--- src/rtl/obi_sram_arbiter.sv ---
// rtl/obi_sram_arbiter.sv - round-robin arbiter sharing one OBI subordinate among NUM_MGR managers
//
// Ports:
//   clk_i, reset_ni          clock, asynchronous active-low reset
//   mgr_req_i / mgr_gnt_o    per-manager A-phase request / grant
//   mgr_addr_i, mgr_we_i,    packed per-manager A-phase payload (manager i in slice i)
//   mgr_be_i, mgr_wdata_i
//   mgr_rvalid_o             per-manager R-phase valid, routed by the in-order ID FIFO
//   mgr_rready_i             per-manager R-phase ready
//   mgr_rdata_o, mgr_err_o   R-phase data / error, broadcast to all managers
//   sbr_req_o .. sbr_wdata_o A-phase to the subordinate
//   sbr_gnt_i                subordinate grant
//   sbr_rvalid_i, sbr_rdata_i, sbr_err_i  R-phase from the subordinate
//   sbr_rready_o             R-phase ready to the subordinate
module obi_sram_arbiter #(
  parameter int unsigned NUM_MGR    = 2,
  parameter int unsigned ADDR_WIDTH = 32,
  parameter int unsigned DATA_WIDTH = 32,
  parameter int unsigned MAX_OUTST  = 2
) (
  input  logic                              clk_i,
  input  logic                              reset_ni,
  input  logic [NUM_MGR-1:0]                mgr_req_i,
  output logic [NUM_MGR-1:0]                mgr_gnt_o,
  input  logic [NUM_MGR*ADDR_WIDTH-1:0]     mgr_addr_i,
  input  logic [NUM_MGR-1:0]                mgr_we_i,
  input  logic [NUM_MGR*DATA_WIDTH/8-1:0]   mgr_be_i,
  input  logic [NUM_MGR*DATA_WIDTH-1:0]     mgr_wdata_i,
  output logic [NUM_MGR-1:0]                mgr_rvalid_o,
  input  logic [NUM_MGR-1:0]                mgr_rready_i,
  output logic [DATA_WIDTH-1:0]             mgr_rdata_o,
  output logic                              mgr_err_o,
  output logic                              sbr_req_o,
  output logic [ADDR_WIDTH-1:0]             sbr_addr_o,
  output logic                              sbr_we_o,
  output logic [DATA_WIDTH/8-1:0]           sbr_be_o,
  output logic [DATA_WIDTH-1:0]             sbr_wdata_o,
  input  logic                              sbr_gnt_i,
  input  logic                              sbr_rvalid_i,
  input  logic [DATA_WIDTH-1:0]             sbr_rdata_i,
  input  logic                              sbr_err_i,
  output logic                              sbr_rready_o
);

  localparam int unsigned BE_WIDTH  = DATA_WIDTH / 8;
  localparam int unsigned IDX_WIDTH = $clog2(NUM_MGR);
  localparam int unsigned PTR_WIDTH = (MAX_OUTST > 1) ? $clog2(MAX_OUTST) : 1;
  localparam int unsigned CNT_WIDTH = $clog2(MAX_OUTST + 1);

  typedef enum logic {
    ARB,
    HOLD
  } state_e;

  state_e               state_q, state_d;
  logic [IDX_WIDTH-1:0] prio_q, prio_d;
  logic [IDX_WIDTH-1:0] lock_q, lock_d;
  logic [IDX_WIDTH-1:0] rr_sel, cand, sel;
  logic                 rr_found;
  logic                 pending;
  logic                 push, pop;

  logic [IDX_WIDTH-1:0] fifo_mem [MAX_OUTST];
  logic [PTR_WIDTH-1:0] wr_ptr_q, rd_ptr_q;
  logic [CNT_WIDTH-1:0] count_q;
  logic                 fifo_full, fifo_empty;
  logic [IDX_WIDTH-1:0] head;

  function automatic logic [PTR_WIDTH-1:0] ptr_inc(input logic [PTR_WIDTH-1:0] p);
    if (p == PTR_WIDTH'(MAX_OUTST - 1)) begin
      return '0;
    end
    return p + PTR_WIDTH'(1);
  endfunction

  assign fifo_empty = (count_q == '0);
  assign fifo_full  = (count_q == CNT_WIDTH'(MAX_OUTST));
  assign head       = fifo_mem[rd_ptr_q];

  // Round-robin search: first requesting index at or above prio_q, wrapping.
  // When nobody requests, rr_sel falls back to prio_q whose request is low.
  always_comb begin
    rr_sel   = prio_q;
    rr_found = 1'b0;
    cand     = '0;
    for (int k = 0; k < NUM_MGR; k++) begin
      cand = IDX_WIDTH'((int'(prio_q) + k) % int'(NUM_MGR));
      if (!rr_found && mgr_req_i[cand]) begin
        rr_found = 1'b1;
        rr_sel   = cand;
      end
    end
  end

  // A locked selection survives a manager dropping its request; the
  // subordinate then simply sees sbr_req_o low until the grant arrives.
  always_comb begin
    sel     = (state_q == HOLD) ? lock_q : rr_sel;
    pending = reset_ni & mgr_req_i[sel];
  end

  // A-phase mux and grant. A full FIFO blocks the request outright, so a
  // same-cycle pop cannot make room for a push.
  always_comb begin
    sbr_req_o   = pending & ~fifo_full;
    push        = sbr_req_o & sbr_gnt_i;
    mgr_gnt_o   = '0;
    sbr_addr_o  = '0;
    sbr_we_o    = 1'b0;
    sbr_be_o    = '0;
    sbr_wdata_o = '0;
    if (push) begin
      mgr_gnt_o[sel] = 1'b1;
    end
    if (pending) begin
      sbr_addr_o  = mgr_addr_i[sel*ADDR_WIDTH +: ADDR_WIDTH];
      sbr_we_o    = mgr_we_i[sel];
      sbr_be_o    = mgr_be_i[sel*BE_WIDTH +: BE_WIDTH];
      sbr_wdata_o = mgr_wdata_i[sel*DATA_WIDTH +: DATA_WIDTH];
    end
  end

  // Next-state logic for the arbitration FSM and the priority pointer.
  always_comb begin
    state_d = state_q;
    lock_d  = lock_q;
    prio_d  = prio_q;
    case (state_q)
      ARB: begin
        if (sbr_req_o && !sbr_gnt_i) begin
          state_d = HOLD;
          lock_d  = sel;
        end
      end
      HOLD: begin
        if (sbr_gnt_i) begin
          state_d = ARB;
        end
      end
      default: state_d = ARB;
    endcase
    if (push) begin
      prio_d = (sel == IDX_WIDTH'(NUM_MGR - 1)) ? '0 : sel + IDX_WIDTH'(1);
    end
  end

  // R-phase routing. With nothing outstanding the response is swallowed.
  always_comb begin
    sbr_rready_o = ~reset_ni | fifo_empty | mgr_rready_i[head];
    pop          = reset_ni & sbr_rvalid_i & sbr_rready_o & ~fifo_empty;
    mgr_rvalid_o = '0;
    if (reset_ni && sbr_rvalid_i && !fifo_empty) begin
      mgr_rvalid_o[head] = 1'b1;
    end
    mgr_rdata_o = reset_ni ? sbr_rdata_i : '0;
    mgr_err_o   = reset_ni & sbr_err_i;
  end

  always_ff @(posedge clk_i or negedge reset_ni) begin
    if (!reset_ni) begin
      state_q  <= ARB;
      prio_q   <= '0;
      lock_q   <= '0;
      wr_ptr_q <= '0;
      rd_ptr_q <= '0;
      count_q  <= '0;
    end else begin
      state_q <= state_d;
      prio_q  <= prio_d;
      lock_q  <= lock_d;
      if (push) begin
        wr_ptr_q <= ptr_inc(wr_ptr_q);
      end
      if (pop) begin
        rd_ptr_q <= ptr_inc(rd_ptr_q);
      end
      case ({push, pop})
        2'b10:   count_q <= count_q + CNT_WIDTH'(1);
        2'b01:   count_q <= count_q - CNT_WIDTH'(1);
        default: count_q <= count_q;
      endcase
    end
  end

  // ID storage needs no reset: entries are only read while count_q says valid.
  always_ff @(posedge clk_i) begin
    if (push) begin
      fifo_mem[wr_ptr_q] <= sel;
    end
  end

endmodule

--- config.mk ---
export PLATFORM = ihp-sg13g2
export DESIGN_NAME = obi_sram_arbiter
export DESIGN_NICKNAME = d
export VERILOG_FILES = /design/src/rtl/obi_sram_arbiter.sv
export SDC_FILE = /design/constraint.sdc
export NUM_CORES = 1
export LEC_CHECK = 0
export ABC_CLOCK_PERIOD_IN_PS = 1400
export BUFFER_PORTS_ARGS = -buffer_cell sg13g2_buf_2
export CORE_AREA = 18 18 116 119
export CTS_BUF_LIST = sg13g2_buf_8
export DETAILED_ROUTE_END_ITERATION = 7
export DIE_AREA = 0 0 134 137
export PLACE_DENSITY_LB_ADDON = 0.3
export SLEW_MARGIN = 20
export SYNTH_ARGS = -nofsm -noshare
export SYNTH_HDL_FRONTEND = slang
export SYNTH_SLANG_ARGS = --single-unit
--- constraint.sdc ---
create_clock -name clk_i -period 1.4 [get_ports clk_i]
set_clock_uncertainty 0.15 [all_clocks]
set_input_delay 0 -clock clk_i [delete_from_list [all_inputs] [get_ports clk_i]]
set_output_delay 0 -clock clk_i [all_outputs]
set_load 0.005 [all_outputs]
Word level (Yosys, flattened, before mapping)
Memories as Yosys holds them, arrays and structs flattened.
Index checks and enable logic that the tools add are counted.
Operators by class
  $mul: 0
  divide/modulo/power cells: 0
  $add $sub $neg: 6
  $lt $le $gt $ge: 6
  shift operators: 3
  reduce and logical (&&, ||, !) cells: 12
  equality and inequality tests: 3
  bitwise logic cells: 13
  muxes and demuxes: 39
Operators with widths (count)
  indexed part select 64 x 7 -> 32 bit: 2
  two-way mux 32 bit: 3
  two-way mux 1 bit: 29
  less-than comparator 1 x 2 -> 1 bit (second input constant): 4
  indexed part select 8 x 4 -> 4 bit: 1
  AND 1 bit: 7
  logical AND 1 bit: 6
  adder 1 bit (second input constant): 4
  equality test 2 bit (second input constant): 2
  two-way mux 2 bit: 2
  two-way mux 4 bit: 1
  inverter 1 bit: 4
  one-hot mux 2 bit (2 select lines): 1
  zero test 1 bit: 3
  adder 2 x 1 -> 2 bit (second input constant): 1
  demux 1 bit (select 1 bit): 2
  equality test 2 x 1 -> 1 bit (second input constant): 1
  >= comparator 1 bit (second input constant): 2
  zero test 2 bit: 1
  OR 1 bit: 2
  one-hot mux 1 bit (2 select lines): 1
  AND reduction 2 bit: 1
  nonzero test 2 bit: 1
  subtractor 2 x 1 -> 2 bit (second input constant): 1
Word-level totals
  latch bits: 0
  flip-flop bits (word level): 7
  input port bits: 179
  memory bits (writable): 2
  word-level logic and storage cells: 89
  memory bits (read-only): 0
  memories kept: 1
  output and inout bits: 108
Memories
  fifo_mem: words 2, width 1, read ports 1, clocked after memory_dff 0, write ports 1, line 63  | logic [IDX_WIDTH-1:0] fifo_mem [MAX_OUTST];

Depth between registers and ports, before layout
  word-level depth: 14
  gate-level depth with buffers: 7

Least setup slack after synthesis
Ideal clock, no wire load.
  kind: flip-flop to flip-flop
  start: reg state_q
  end: mem fifo_mem[0] in the netlist's numbering
  buffers on the path: 0
  data required time: 1.128 ns
  stages on the path, launching flop included: 6
  library setup time: 0.122 ns
  arrival: 0.883 ns
  setup slack: 0.245 ns
  cell sequence: dfrbpq_1 -> nand2_1 -> a21oi_2 -> nor4_2 -> nor2b_1 -> mux2_1
Between the ends
  cells in the longest elaborated chain, start to end: 8
Ends and longest elaborated chain
  from (decl): line 55  | state_e state_q, state_d;
  from (signal assigned): line 168  | state_q <= state_d;
  two-way mux 1 bit (*): line 98  | sel = (state_q == HOLD) ? lock_q : rr_sel;
  two-way mux 1 bit (implied by the code) (2 in a row): line 99  | pending = reset_ni & mgr_req_i[sel];
  AND 1 bit: line 99
  AND 1 bit: line 105  | sbr_req_o = pending & ~fifo_full;
  AND 1 bit: line 106  | push = sbr_req_o & sbr_gnt_i;
  two-way mux 1 bit: line 187  | if (push) begin
  two-way mux 1 bit (implied by the code): line 188  | fifo_mem[wr_ptr_q] <= sel;
  to (decl): line 63
Every way passes the cells marked *; elsewhere a longest branch is shown, timed or not. The select of a mux whose other input is x is not followed.

Worst setup path in the final report
  start: reg prio_q
  end: out sbr_addr_o[21]
Between the ends
  cells in the longest elaborated chain, start to end: 11
Ends and longest elaborated chain
  from (decl): line 56  | logic [IDX_WIDTH-1:0] prio_q, prio_d;
  from (signal assigned): line 169  | prio_q <= prio_d;
  two-way mux 1 bit (implied by the code) (2 in a row): line 88  | if (!rr_found && mgr_req_i[cand]) begin
  two-way mux 1 bit: line 88
  zero test 1 bit: line 88
  logical AND 1 bit: line 88
  two-way mux 1 bit (*): line 88
  two-way mux 1 bit (*): line 98
  branches (longest 3 deep; another with indexed part select 64 x 7 -> 32 bit)
  two-way mux 32 bit (*): line 115  | if (pending) begin
  to (decl): line 34  | output logic [ADDR_WIDTH-1:0] sbr_addr_o,
Every way passes the cells marked *. The select of a mux whose other input is x is not followed.

==> flow_summary.yaml <==
run_status:
  status: "finished clean"
die:
  die_h_um: 137
  die_width_um: 134
  tap_cells: 0
  die_area_sq_um: 18400
  num_rows: 26
  start_util_pct: 34.0
  fp.coreArea_sq_um: 9580
  ios: 287
sta:
  timing.hold.ws_ns: 0.0445
  tightest_slew_ns: 0.172
  timing.fmax_ghz: 0.736
  fin_ws_ns: 0.0417
  timing.slew.headroom_pct: 93.1
  period_share_pct: 97.0
  drv_slew: 0
  period_needed_ns: 1.36
  drv_fanout: 0
  grt_setup_unrepaired: "yes"
  setup_viol: 0
  hold_viol_final: 0
power_and_ir_drop:
  power.share.clock_pct: 7.8
  ir_drop_mv: 6.20
  power_frac_seq_pct: 19.9
  powerDensity_nw_per_um2: 459
  p_sw_uw: 1110
  p_leak_uw: 0.254
  intPower_uw: 1830
  sw_frac_of_total_pct: 37.8
  power_frac_comb_pct: 72.3
grt:
  grt_use_total_pct: 11.1
  grt_pass1_wl_mm: 22.4
  grt_overflow: 0
  grt_max_degree: 9
  grt_pass1_vias: 3107
  antenna_found_initial: 0
routing:
  wl_mm: 16.0
  wl_per_cell_um: 24.7
  via_count: 3198
  drtPass1Iterations: 4
  ant_nets: 0
  viasPerCell: 4.93
  post-route-drc-count: 0
  dr.first_iter.drc_count: 180
synth:
  ys_seq_area_share_pct: 13.6
  syn_inst: 330
  ys_seq_elements: 9
  synth.avg_cell_area_sq_um: 9.85
  synth.distinct_cells: 25
  yosysWarnings: 1
  mappedNetlistArea_sq_um: 3250
layout:
  area_growth_pct: 97.2
  final_cells: 649
  fin_nets: 829
  layout_commonest_cell: "buf_2"
  drive_above_1_share_pct: 53.0
  n_antenna_cell: 0
  final_cell_mix: "buf_2, nand2_1, a21oi_1"
  final_area_sq_um: 6410
clocking:
  htreeDepth: 1
  path_clk_slew_ns: 0.03
  cts_tree: "built"
  clk_path_buf_depth: 2
  clock_latency_ns: 0.12
  numCtsBuffers: 3
  root_buffer: "buf_8"
  cts.sinks: 9
place:
  dpl.cell_count: 637
  place_ws_ns: 0.0381
  dp_hpwl_mm: 14.1
  place_area_sq_um: 5930
  io_buffers: 286
  gp_congestion: 0.648
job:
  max_cap_violations: 0
critical_path:
  endpoint_kind: "output pin"
  critPathRequiredTime_ns: 1.25
  cp_max_fo: 6
  start_kind: "register"
  crit_type: "register to output pin"
  crit_arrival_ns: 1.21
worst_hold_path:
  hp-class: "input port to output pin"
-- cell families (layout without fill, tap and decap cells) --
logic type                count (synthesis)  count (layout)  synth area share (%)
AOI/OAI and AO/OA                        80              80                  22.8
xor gates and xnor gates                  4               4                  1.79
buffers and inverters                    32             350                  10.7
DFF                                       9               9                  13.6
muxes                                     7               7                  4.02
other                                     1               2                 0.223
and+or+nand+nor                         197             197                  46.9
-- Yosys cell counts, drive strengths merged --
cell	count	share of area (%)
nor4	1	0.67
and2	35	9.8
nor2	8	1.8
a21oi	73	21
nand2b	2	0.56
xnor2	3	1.3
o21ai	5	1.4
nor2b	3	0.84
dfrbpq	9	14
nand2	144	32
a21o	1	0.39
nor3	2	0.56
inv	4	0.67
tiehi	1	0.22
xor2	1	0.45
mux2	7	4.0
a221oi	1	0.45
or2	2	0.61
buf	28	10
-- layout make-up --
cell class	count	area, sq um
sequential	9	445
multi-input combinational	288	2540
tie	2	14.5
timing repair buffer	342	3310
fill	522	3170
clock buffer	3	70.8
clock inverter	1	5.44
inverter	4	21.8
-- power by group through the flow --
stage / registers (uW) / clock network, uW / logic, uW
2_1_floorplan: 567 / 0 / 1030
3_3_place_gp: 579 / 0 / 1710
3_5_place_dp: 584 / 0 / 1740
4_1_cts: 582 / 235 / 1840
5_1_grt: 601 / 250 / 2320
6_report: 587 / 229 / 2130
-- through the flow --
step	total power (uW)	util (%)	setup TNS, ns
final	2950	66.9	0
after global routing	3170	66.9	-2.07
after CTS	2660	64.0	0
after detailed placement	2320	61.9	0
after global placement	2290	61.9	0
after floorplan	1590	-	0
-- flip-flops by register name (all words and copies together), names as in the netlist --
signal	count
count_q	2
fifo_mem	2
lock_q	1
prio_q	1
rd_ptr_q	1
state_q	1
wr_ptr_q	1
-- worst paths after layout --
check                                start               to  slack [ns]  depth (start not counted)
min                        sbr_rdata_i[27]  mgr_rdata_o[27]        0.04                          3
max in group asynchronous         reset_ni         wr_ptr_q        0.68                          2
min reg2reg                       rd_ptr_q         rd_ptr_q        0.15                          1
max                                 prio_q   sbr_addr_o[21]        0.04                          9
max reg2reg                        state_q      fifo_mem[0]        0.18                          6
min in group asynchronous         reset_ni       count_q[0]        0.12                          2
-- worst max-delay path: stages, from the launching register on --
cell and delay, ns:
dfrbpq_2 0.19, nor2b_2 0.11, a21oi_2 0.05, o21ai_1 0.17, buf_2 0.16, buf_8 0.09
buf_8 0.07, nand2_1 0.08, a21oi_2 0.09, buf_2 0.09
-- metal layers --
| metal | vias up | global-route usage [%] | wire (um) |
|---|---|---|---|
| Metal1 | 1699 | - | - |
| Metal2 | 1420 | 29.4 | 8950 |
| Metal3 | 79 | 16.2 | 6640 |
| Metal4 | 0 | 0 | 414 |
| Metal5 | - | 0 | 0 |
-- timing repair --
action	CTS	global route
hold buffers	3	0
gates resized for setup	18	41
pin swaps	1	4
setup endpoints to repair	40	64
endpoints found under the hold margin	6	0
cloned	0	0
setup buffers	2	4
Power figures use the tool's default switching activity.
